**config.mk**
```make
export PLATFORM = asap7
export DESIGN_NAME = noc_input_unit
export DESIGN_NICKNAME = d
export VERILOG_FILES = /design/src/rtl/noc_input_unit.sv
export SDC_FILE = /design/constraint.sdc
export NUM_CORES = 1
export LEC_CHECK = 0
export BUFFER_PORTS_ARGS = -buffer_cell BUFx2_ASAP7_75t_R
export CAP_MARGIN = 10
export CORE_MARGIN = 1
export CORE_UTILIZATION = 50
export CORNER = TC
export DETAILED_ROUTE_END_ITERATION = 10
export GPL_TIMING_DRIVEN = 1
export PLACE_DENSITY_LB_ADDON = 0.2
export SLEW_MARGIN = 25
export SYNTH_ARGS = -nofsm -noshare
export SYNTH_HDL_FRONTEND = slang
export SYNTH_SLANG_ARGS = --single-unit
```
**constraint.sdc**
```tcl
# times in ps, capacitances in fF
create_clock -name clk -period 280 [get_ports clk]
set_input_delay 28 -clock clk [delete_from_list [all_inputs] [get_ports clk]]
set_output_delay 28 -clock clk [all_outputs]
set_load 5 [all_outputs]
```
**src/rtl/noc_input_unit.sv**
```systemverilog
// noc_input_unit: DEPTH-entry flit FIFO with per-pop credit return and XY route computation on the head flit.
// Optional feature: define NOC_IN_OVF_CHECK_EN to enable the sticky overflow flag on err_o.
module noc_input_unit #(
  parameter int FLIT_W  = 16,
  parameter int COORD_W = 3,
  parameter int DEPTH   = 4,
  parameter int X_ID    = 0,
  parameter int Y_ID    = 0
) (
  input  logic                         clk,
  input  logic                         rst,
  input  logic [FLIT_W-1:0]            flit_i,
  input  logic                         valid_i,
  output logic                         incr_o,
  output logic [FLIT_W-1:0]            flit_o,
  output logic [4:0]                   req_o,
  input  logic                         grant_i,
  output logic [$clog2(DEPTH+1)-1:0]   count_o,
  output logic                         err_o
);

  localparam int AW = $clog2(DEPTH);
  localparam int CW = $clog2(DEPTH+1);
  localparam logic [CW-1:0]      FULL_CNT = CW'(DEPTH);
  localparam logic [COORD_W-1:0] X_C      = COORD_W'(X_ID);
  localparam logic [COORD_W-1:0] Y_C      = COORD_W'(Y_ID);

  logic [FLIT_W-1:0]  mem_q [DEPTH];
  logic [AW-1:0]      wrPtr_q, wrPtr_d;
  logic [AW-1:0]      rdPtr_q, rdPtr_d;
  logic [CW-1:0]      count_q, count_d;
  logic               incr_q;
  logic               empty, full, pop, wrEn;
  logic [FLIT_W-1:0]  head;
  logic [COORD_W-1:0] dstX, dstY;
  logic [4:0]         route;

  // A write into a full buffer is accepted only when a pop frees the slot in the same cycle.
  always_comb begin
    empty = (count_q == '0);
    full  = (count_q == FULL_CNT);
    pop   = grant_i && !empty;
    wrEn  = valid_i && (!full || pop);
  end

  always_comb begin
    wrPtr_d = wrEn ? wrPtr_q + AW'(1) : wrPtr_q;
    rdPtr_d = pop  ? rdPtr_q + AW'(1) : rdPtr_q;
    count_d = count_q;
    if (wrEn && !pop) begin
      count_d = count_q + CW'(1);
    end else if (pop && !wrEn) begin
      count_d = count_q - CW'(1);
    end
  end

  always_ff @(posedge clk or posedge rst) begin
    if (rst) begin
      wrPtr_q <= '0;
      rdPtr_q <= '0;
      count_q <= '0;
      incr_q  <= 1'b0;
    end else begin
      wrPtr_q <= wrPtr_d;
      rdPtr_q <= rdPtr_d;
      count_q <= count_d;
      incr_q  <= pop;
    end
  end

  // Storage is deliberately not reset; flit_o is only meaningful while req_o is non-zero.
  always_ff @(posedge clk) begin
    if (wrEn) begin
      mem_q[wrPtr_q] <= flit_i;
    end
  end

  always_comb begin
    head  = mem_q[rdPtr_q];
    dstX  = head[FLIT_W-1 -: COORD_W];
    dstY  = head[FLIT_W-COORD_W-1 -: COORD_W];
    route = '0;
    if (dstX > X_C) begin
      route[2] = 1'b1;
    end else if (dstX < X_C) begin
      route[3] = 1'b1;
    end else if (dstY > Y_C) begin
      route[0] = 1'b1;
    end else if (dstY < Y_C) begin
      route[1] = 1'b1;
    end else begin
      route[4] = 1'b1;
    end
  end

  assign flit_o  = head;
  assign req_o   = empty ? 5'b00000 : route;
  assign count_o = count_q;
  assign incr_o  = incr_q;

`ifdef NOC_IN_OVF_CHECK_EN
  logic err_q;

  always_ff @(posedge clk or posedge rst) begin
    if (rst) begin
      err_q <= 1'b0;
    end else if (valid_i && full && !pop) begin
      err_q <= 1'b1;
    end
  end

  assign err_o = err_q;
`else
  assign err_o = 1'b0;
`endif

endmodule
```
Word-level counts from Yosys, hierarchy flattened
Memory sizes are Yosys's and may differ from the RTL's. Cells that the tools add are included.

Bits in registers: 8. RAM bits: 64. Bits of input ports: 20. Output and inout bits: 26. Word-level logic and storage cells: 33. Memories: 1.

Add/sub/neg operators: 4. Order comparisons: 2. Equality and inequality tests: 1. Muxes and demuxes: 10. Reduce and logical (&&, ||, !) cells: 11.

Memories: mem_q (words 4, width 16, read ports 1, clocked after Yosys merged registers in 0, wr ports 1, line 28) `logic [FLIT_W-1:0] mem_q [DEPTH];`.

Operators with widths (count): $mux W1 (7); $gt A3 B1 Y1 const B (2); $mux W3 (2); $mux W5 (1); $add A2 B1 Y2 const B (2); $logic_and A1 B1 Y1 (4); $logic_not A1 Y1 (4); $add A3 B1 Y3 const B (1); $eq A3 B3 Y1 const B (1); $logic_not A3 Y1 (1); $sub A3 B1 Y3 const B (1); $reduce_bool A2 Y1 (1); $logic_or A1 B1 Y1 (1).

Depth between registers and ports, before layout
Gate-level depths: netlist (run 1).

Depth in word-level cells: 9. Depth in mapped cells: 8. Gate-level depth less buffers: 5.

Worst setup path before layout (run 1)
OpenSTA, ideal clock, no wires.

Path type: register to output. Start: register rdPtr_q[1]. End: output port req_o[4]. Arrival time: 262.8 ps. Required time: 252.0 ps. Path slack: -10.8 ps. Stages on the path, launching flop included: 7. Buffers on the path: 1. Path through: DFFASRHQNx1 INVx1 OA211x2 AO21x1 BUFx3 OR4x1 NOR2x1.

Elaborated cells between the ends (all ways): 6. Those cells by class: order compare: 2; mux: 3; memory: 1.

RTL lines: from (decl) (line 30) `logic [AW-1:0] rdPtr_q, rdPtr_d;`; from (signal assigned) (line 65) `rdPtr_q <= rdPtr_d;`; $mem_v2 Z4 W16; net flit_o[15] (line 15) `output logic [FLIT_W-1:0] flit_o,`; $gt A3 B1 Y1 (line 83) `if (dstX > X_C) begin`; $mux W1 (line 83); $mux W5 (line 97) `assign req_o = empty ? 5'b00000 : route;`; to (decl) (line 16) `output logic [4:0] req_o,`.

The timed path passes the listed nets, and every way through them passes these cells.

Final worst setup path (run 1)
Start: register rdPtr_q[0]. End: output port req_o[4].

Longest elaborated chain between the ends: 5. Elaborated cells between the ends (all ways): 6. Those cells by class: order compare: 2; mux: 3; memory: 1.

Ends and longest elaborated chain: $mem_v2 Z4 W16 *; $gt A3 B1 Y1 (line 87) `end else if (dstY > Y_C) begin`; $mux W1 (line 87); $mux W1 * (line 83); $mux W5 * (line 97).

Mark *: on every way between the ends. The rest lies on a longest branch, timed or not.

==> flow_summary.ini, run 1 <==
[floorplan]
ios = 46
start_util = 0.517
fp.coreArea_um2 = 96.6
fp.dieW_um = 12.0
fp.dieH_um = 12.0
die_area_um2 = 144
fp-row-count = 36

[clock_network]
cts_max_level = 3
path_clk_slew_ps = 35
numCtsBuffers = 9
cts_tree = done
ctsRootBufferMaster = BUFx2
clk_latency_ps = 64
cts_sinks = 72
cts_max_path_buffers = 2

[timing]
setup_ws_ps = -64.6
fin_crit_ps = 345
tightest_slew_ps = 87.2
rsz0062_at_grt = yes
fmax_ghz = 2.90
finalMaxSlewViolations = 0
fin_crit_sh = 1.23
final.setup_skew_ps = 5.79
hold_viol = 0
slew_headroom = 0.727
setup_viol = 19

[drt]
first_pass_iters = 4
drt_iter0_markers = 114
m2_length_um = 354
drt-total-wl_um = 810
dr_wl_m3_um = 374
routedWlPerCell_um = 1.46
vias = 3393
ant_nets = 0
route.m4.wl_um = 50
route.detailed.vias_per_inst = 6.14
drc = 0

[run]
maxCapViolCount = 0

[critical_path]
worstRegToRegCells = 6
r2r_end = mem_q[3][10]$_DFFE_PP_
regToRegSetupSlack_ps = 27
start_kind = flip-flop
required_ps = 252
end_kind = output pin
critPathKind = reg2out
crit_arrival_ps = 317
rr_startpoint = count_o[0]$_DFFE_PP0P_
worstPathMaxFanout = 13

[hold_path]
worstHoldPathType = in2async

[power_and_ir_drop]
power.share.combinational = 0.529
p_int_mw = 1.20
switching_share = 0.383
power_density_mw_per_mm2 = 33100
switchingPower_mw = 0.743
p_clk_frac = 0.112
power_leakage_nw = 45.1
p_seq_frac = 0.359
ir_worst_vdd_v = 0.00995

[placement]
placed_cells = 498
routabilityCongestion = 0.508
dpl_worst_slack_ps = 5.06
placed_area_um2 = 53.6
dp_hpwl_um = 518
port_buffers = 42

[synthesis]
synth_common_cells = AO21x1, NOR2x1, DFFHQNx1, INVx1, NAND2x1
syn-cell-area_um2 = 49.9
yosys_warnings = 1
avgSynthCellArea_um2 = 0.126
netlist_instances = 395
dominantRegCellSynth = DFFHQNx1
synthArstFlopShare = 0.111
synth_top_area_frac = 0.374
synth-seq-cells = 72
synth.most_common_cell = AO21x1
yosysTopAreaCell = DFFHQNx1
ys_types = 25
synth_area_leaders = DFFHQNx1, AO21x1, NOR2x1
ys_seq_area_frac = 0.435

[run_status]
violations = setup timing
status = complete, but fails checks

[cells_and_area]
design_area_um2 = 58.6
finish.utilization = 0.607
layout.nets = 496
diodes = 0
synthToLayoutAreaGrowth_pct = 17.4
drive_above_1_share = 0.320
final_cell_count_no_fill = 553
nFillCells = 541

[global_route]
grt_max_degree = 42
grt_first_pass_wirelength_um = 1380
grt_usage = 0.0720
overflow = 0
first_global_vias = 3123
==> layer usage <==
metal / share of wire / global-route usage / vias to the layer above
M4: 0.062 / 0.0182 / 36
M1: - / - / 1421
M5: 0.037 / 0.0309 / 0
M6: 0 / 0 / 0
M7: 0 / 0 / -
M2: 0.44 / 0.168 / 1798
M3: 0.46 / 0.136 / 138
==> power groups by stage <==
stage | clock network, mW | logic, mW | registers, mW
2_1_floorplan | 0 | 0.868 | 0.711
3_3_place_gp | 0 | 0.985 | 0.712
3_5_place_dp | 0 | 0.990 | 0.712
4_1_cts | 0.221 | 1.02 | 0.698
5_1_grt | 0.230 | 1.08 | 0.708
6_report | 0.217 | 1.02 | 0.697
==> layout by cell type, fill, tap and decap left out, types with 2 or more instances in the layout <==
| master | synthesis | layout |
|---|---|---|
| NAND2x1 | 18 | 18 |
| OA211x2 | 17 | 17 |
| OR3x1 | 2 | 2 |
| AND3x1 | 6 | 6 |
| DFFASRHQNx1 | 8 | 8 |
| BUFx3 | 7 | 11 |
| TIEHIx1 | 1 | 8 |
| BUFx8 | 0 | 3 |
| XNOR2x2 | 5 | 5 |
| INVx1 | 45 | 44 |
| AO21x2 | 13 | 15 |
| AO21x1 | 87 | 85 |
| DFFHQNx1 | 64 | 64 |
| BUFx6f | 3 | 5 |
| TIELOx1 | 1 | 3 |
| BUFx2 | 14 | 83 |
| OR2x2 | 2 | 2 |
| BUFx10 | 0 | 4 |
| OR4x1 | 2 | 2 |
| OA21x2 | 5 | 5 |
| AND3x4 | 3 | 3 |
| NOR2x1 | 84 | 84 |
==> area by class of cell <==
class / count / area (µm²) / area share
Clock buffer: 16 / 1.87 / 0.0318
Sequential cell: 72 / 21.7 / 0.370
Multi-Input combinational cell: 247 / 23.3 / 0.397
Tap cell: 72 / 2.10 / 0.0358
Tie cell: 11 / 0.481 / 0.00821
Timing Repair Buffer: 90 / 7.22 / 0.123
Inverter: 45 / 1.98 / 0.0338
==> cells by family (layout without fill, tap and decap cells) <==
group	after synthesis	count (layout)	synth area share
xor gates and xnor gates	5	5	0.0161
buffers and inverters	74	151	0.0984
AOI/OAI and AO/OA	123	123	0.231
DFF	72	72	0.435
other	2	11	0.00175
and+or+nand+nor	119	119	0.218
==> timing repair <==
| item | in CTS | in global routing |
|---|---|---|
| pin swaps | 0 | 0 |
| hold endpoints to repair | 72 | 36 |
| endpoints found under the setup margin | 19 | 19 |
| setup buffers | 0 | 0 |
| gates resized for setup | 10 | 5 |
| hold buffers | 28 | 11 |
==> worst max-delay path by stage <==
stage / slack, ps / cells past startpoint / startpoint / to
after floorplan: -2 / 6 / rdPtr_q[1]$_DFFE_PP0P_ / req_o[4]
after global placement: 5 / 7 / rdPtr_q[0]$_DFFE_PP0P_ / req_o[4]
after detailed placement: 5 / 7 / rdPtr_q[0]$_DFFE_PP0P_ / req_o[4]
after CTS: -67 / 7 / rdPtr_q[0]$_DFFE_PP0P_ / req_o[4]
after global routing: -80 / 7 / rdPtr_q[0]$_DFFE_PP0P_ / req_o[4]
final: -65 / 7 / rdPtr_q[0]$_DFFE_PP0P_ / req_o[4]
==> metrics by stage <==
stage                     power, mW  setup TNS, ps  hold WS [ps]
after global routing           2.01          -1094          1.96
after global placement         1.70              0          46.8
after CTS                      1.94           -858        0.0395
final                          1.94           -783          5.35
after floorplan                1.58          -1.77          23.6
after detailed placement       1.70              0          46.4
==> worst max-delay path, stage by stage (launching register included) <==
cell and delay [ps]:
DFFASRHQNx1 71, BUFx6f 30, NAND2x1 10, OA211x2 35
AO21x2 32, OR4x1 41, NOR2x1 11, BUFx3 24
==> sequential cells by signal, summed over array words and instances, names as in the netlist <==
signal,count
count_o,3
incr_o,1
mem_q,64
rdPtr_q,2
wrPtr_q,2
Note: power is estimated with default switching activity, not from simulation.
==> run 2: changes to the inputs <==
RECOVER_POWER = 100   (was default)
==> run 2 against run 1 <==
The flow still finishes with violations (setup timing). Maximum frequency is essentially flat. Combinational power barely moved. Sequential power hardly changed. Power fell by 0.15%. First-iteration DRC count decreased by 7.9%. Routed wire length did not move. Count of clock-buffer cells in the layout unchanged. Hold slack lost 0.13 ps. Final cell count did not move. Critical path type unchanged. Highest routed layer unchanged.
==> flow_summary.ini, run 2 (synthesis results as in run 1) <==
[drt]
drc = 0
routedWlPerCell_um = 1.46
route.detailed.vias_per_inst = 6.12
first_pass_iters = 3
vias = 3387
ant_nets = 0
drt-total-wl_um = 810
route.m4.wl_um = 53
dr_wl_m3_um = 373
m2_length_um = 352
drt_iter0_markers = 105

[timing]
finalMaxSlewViolations = 0
fmax_ghz = 2.90
hold_viol = 0
setup_ws_ps = -64.5
tightest_slew_ps = 107
rsz0062_at_grt = yes
fin_crit_sh = 1.23
setup_viol = 19
fin_crit_ps = 344
slew_headroom = 0.667
final.setup_skew_ps = 5.89

[placement]
routabilityCongestion = 0.508
placed_cells = 498
dp_hpwl_um = 518
port_buffers = 42

[floorplan]
fp.coreArea_um2 = 96.6
fp-row-count = 36
ios = 46
fp.dieH_um = 12.0
die_area_um2 = 144
fp.dieW_um = 12.0
start_util = 0.517

[cells_and_area]
synthToLayoutAreaGrowth_pct = 17.2
seq_area_um2 = 21.7
layout.nets = 496
final_cell_count_no_fill = 553
multi_input_area_um2 = 23.3
nFillCells = 543
diodes = 0
top_register = mem_q
layout_common_cells = AO21x1, BUFx2, NOR2x1
largest_register_ffs = 64
drive_above_1_share = 0.320

[clock_network]
cts_max_level = 3
cts_max_path_buffers = 2
cts_tree = done
path_clk_slew_ps = 35
ctsRootBufferMaster = BUFx2
cts_sinks = 72
clk_latency_ps = 64
numCtsBuffers = 9

[global_route]
grt_usage = 0.0720
grt_max_degree = 42
overflow = 0
grt_first_pass_wirelength_um = 1380
first_global_vias = 3123

[critical_path]
crit_family = flip-flops
crit_arrival_ps = 316
worst-path-buf-inv = 2
start_kind = flip-flop
end_kind = output pin
path_cells = BUFx6f > NAND2x1 > OA211x2 > AO21x2 > OR4x1 > NOR2x1 > BUFx3
worstPathMaxFanout = 13
slowest_stage = DFFASRHQNx1
required_ps = 252
critPathKind = reg2out
cpPeakStageDelay_ps = 71

[power_and_ir_drop]
ir_worst_vdd_v = 0.00994
power_density_mw_per_mm2 = 33100
power_leakage_nw = 44.9
finalPower_mw = 1.94

[hold_path]
worstHoldPathType = in2async

[run]
maxCapViolCount = 0

[run_status]
status = complete, but fails checks
violations = setup timing
## run 2: worst min-delay path: cells and delay by family
kind	cells	cell delay, ps
buf+inv	4	79
## run 2: power by group
group	switching [mW]	internal [mW]	total [mW]
Sequential	0.117	0.580	0.697
Combinational	0.524	0.498	1.02
Clock	0.102	0.116	0.217
Total	0.742	1.19	1.94
## run 2: worst paths after layout
check                                        from                endpoint  slack (ps)  cells past startpoint
setup / recovery           rdPtr_q[0]$_DFFE_PP0P_                req_o[4]         -64                      7
hold / removal                                rst  wrPtr_q[0]$_DFFE_PP0P_           5                      4
setup reg to reg           count_o[0]$_DFFE_PP0P_  mem_q[3][10]$_DFFE_PP_           5                      6
hold reg to reg            mem_q[2][10]$_DFFE_PP_  mem_q[2][10]$_DFFE_PP_          71                      2
max in group asynchronous                     rst  rdPtr_q[0]$_DFFE_PP0P_         248                      4
min in group clk                          grant_i  count_o[2]$_DFFE_PP0P_           9                      4
## run 2: timing repair
item | in CTS | in global routing
hold buffers | 28 | 11
gates resized for setup | 10 | 5
endpoints found under the hold margin | 72 | 36
setup endpoints to repair | 19 | 19
setup buffers | 0 | 0
## run 2: metal layers
| metal | track usage | part of all wire | up-vias |
|---|---|---|---|
| M1 | - | - | 1421 |
| M2 | 0.168 | 0.43 | 1793 |
| M3 | 0.136 | 0.46 | 139 |
| M4 | 0.0182 | 0.065 | 34 |
| M5 | 0.0309 | 0.037 | 0 |
| M6 | 0 | 0 | 0 |
| M7 | 0 | 0 | - |
## run 2: metrics by stage
step	utilization	setup WS (ps)	area, µm²	hold WS, ps	setup TNS [ps]
final	0.606	-64.5	58.5	5.22	-776
after global routing	0.606	-80.0	58.5	1.96	-1114
after CTS	0.597	-67.0	57.7	0.0395	-858
after detailed placement	0.555	5.06	53.6	46.4	0
after global placement	0.555	4.95	53.6	46.8	0
after floorplan	-	-1.77	50.3	23.6	-1.77
## run 2: final cells by class
class	instances	share of cell area
tie	11	0.00822
sequential	72	0.371
timing repair buffer	90	0.122
inverter	45	0.0339
clock buffer	16	0.0319
multi-input combinational	247	0.397
tap	72	0.0359
==> run 3: changes to the inputs <==
CORE_UTILIZATION = 25   (was 50)
==> run 3 against run 2 <==
Clock skew is 1.7 ps lower. Highest routed layer unchanged. Critical path depth stayed put. Via count is 3.2% lower. The run still ends with setup timing unresolved. Final area is 1.9% higher. Largest cell class unchanged. Hold slack worse by 0.62 ps.
==> flow_summary.ini, run 3 (synthesis results as in run 1) <==
[run_status]
status = complete, but fails checks
violations = setup timing

[power_and_ir_drop]
power.share.combinational = 0.558
p_seq_frac = 0.344
power_leakage_nw = 46.2
p_clk_frac = 0.099
ir_worst_vdd_v = 0.00785
switchingPower_mw = 0.773
power_density_mw_per_mm2 = 34100
p_int_mw = 1.26
switching_share = 0.380
finalPower_mw = 2.03

[hold_path]
min-delay-start = flit_i[2]
worstHoldPathType = in2reg
whs_path_depth = 3
worstHoldEndpoint = mem_q[0][2]$_DFFE_PP_

[global_route]
grt_max_degree = 34
first_global_vias = 3250
overflow = 0
grt_first_pass_wirelength_um = 1560
grt_usage = 0.0470

[clock_network]
path_clk_slew_ps = 24
ctsRootBufferMaster = BUFx4
cts_max_path_buffers = 2
cts_sinks = 72
cts_max_level = 3
numCtsBuffers = 9
clk_latency_ps = 64
cts_tree = done

[critical_path]
r2r_end = mem_q[3][4]$_DFFE_PP_
critPathKind = reg2out
required_ps = 252
worstPathMaxFanout = 13
crit_arrival_ps = 319
startpoint = rdPtr_q[0]$_DFFE_PP0P_
regToRegSetupSlack_ps = -11
rr_startpoint = count_o[0]$_DFFE_PP0P_
worstRegToRegCells = 6
start_kind = flip-flop
end_kind = output pin

[timing]
fin_crit_sh = 1.24
fmax_ghz = 2.88
final.setup_skew_ps = 4.19
slew_headroom = 0.664
fin_crit_ps = 347
tightest_slew_ps = 108
hold_viol = 0
rsz0062_at_grt = yes
holdWs_ps = 4.60
setup_ws_ps = -67.4
setup_viol = 35
finalMaxSlewViolations = 0

[drt]
drt_iter0_markers = 70
drc = 0
routedWlPerCell_um = 1.64
route.detailed.vias_per_inst = 5.68
first_pass_iters = 3
drt-total-wl_um = 945
ant_nets = 0
vias = 3279

[cells_and_area]
layout.nets = 488
top_register = mem_q
nFillCells = 981
diodes = 0
drive_above_1_share = 0.313
layout_common_cells = AO21x1, NOR2x1, DFFHQNx1
final_cell_count_no_fill = 577
synthToLayoutAreaGrowth_pct = 19.4
design_area_um2 = 59.6
largest_register_ffs = 64

[floorplan]
ios = 46
fp.coreArea_um2 = 198
fp.dieH_um = 16.1
die_area_um2 = 260
fp.dieW_um = 16.1
fp-row-count = 52
start_util = 0.252

[placement]
dp_hpwl_um = 639
port_buffers = 42
routabilityCongestion = 0.510
placed_cells = 535
placed_area_um2 = 55.1

[run]
maxCapViolCount = 0
## run 3: changes by cell type in the layout (fill, tap and decap cells not counted), moves of 2 or more
cell     change
BUFx4        +9
INVx3        +2
BUFx12f      +2
BUFx3       +17
BUFx8        -3
BUFx10       -2
BUFx4f       +2
BUFx2       -40
BUFx6f       +5
## run 3: per-stage QoR
stage,TNS (ps),setup WS [ps],utilization
final,-948,-67.4,0.301
after global routing,-1503,-79.2,0.301
after CTS,-815,-70.7,0.300
after detailed placement,-9.20,-5.65,0.279
after global placement,-4.84,-3.73,0.279
after floorplan,-1.77,-1.77,-
## run 3: per-layer routing
metal | vias up | GRT usage | wire (µm) | part of all wire
M1 | 1405 | - | - | -
M2 | 1756 | 0.108 | 446 | 0.47
M4 | 33 | 0.0179 | 48 | 0.051
M7 | - | 0 | 0 | 0
M5 | 0 | 0.0173 | 28 | 0.030
M6 | 0 | 0 | 0 | 0
M3 | 85 | 0.0872 | 422 | 0.45
## run 3: power by group through the flow
stage               logic, mW  clock network [mW]  registers (mW)
floorplan               0.868                   0           0.711
global placement         1.02                   0           0.715
detailed placement       1.03                   0           0.714
CTS                      1.13               0.207           0.700
global route             1.19               0.217           0.708
finish                   1.13               0.201           0.698
## run 3: cell type report
cell class,count,area (µm²),area share
Multi-Input combinational cell,247,23.2,0.390
Sequential cell,72,21.7,0.364
Timing Repair Buffer,82,7.54,0.126
Tap cell,104,3.03,0.0509
Inverter,45,1.98,0.0333
Clock buffer,14,1.50,0.0252
Tie cell,11,0.481,0.00807
Clock inverter,2,0.146,0.00245
## run 3: timing repair
item | 4_1_cts | 5_1_grt
hold buffers | 18 | 0
pin swaps | 0 | 2
endpoints found under the setup margin | 19 | 63
setup buffers | 4 | 3
gates cloned | 2 | 0
resized for setup | 37 | 4
hold endpoints to repair | 71 | 0
## run 3: critical path, cell delays in order, from the launching register on
cell	delay (ps)
DFFASRHQNx1	65
BUFx10	31
NAND2x1	10
OA211x2	35
AO21x1	26
OR3x1	38
AND3x1	20
BUFx3	23
## run 3: how the worst max path moves through the flow
stage                     endpoint  depth (start not counted)  slack [ps]
after floorplan           req_o[4]                          6          -2
after global placement    req_o[0]                          7          -4
after detailed placement  req_o[0]                          7          -6
after CTS                 req_o[4]                          7         -71
after global routing      req_o[0]                          7         -79
final                     req_o[0]                          7         -67
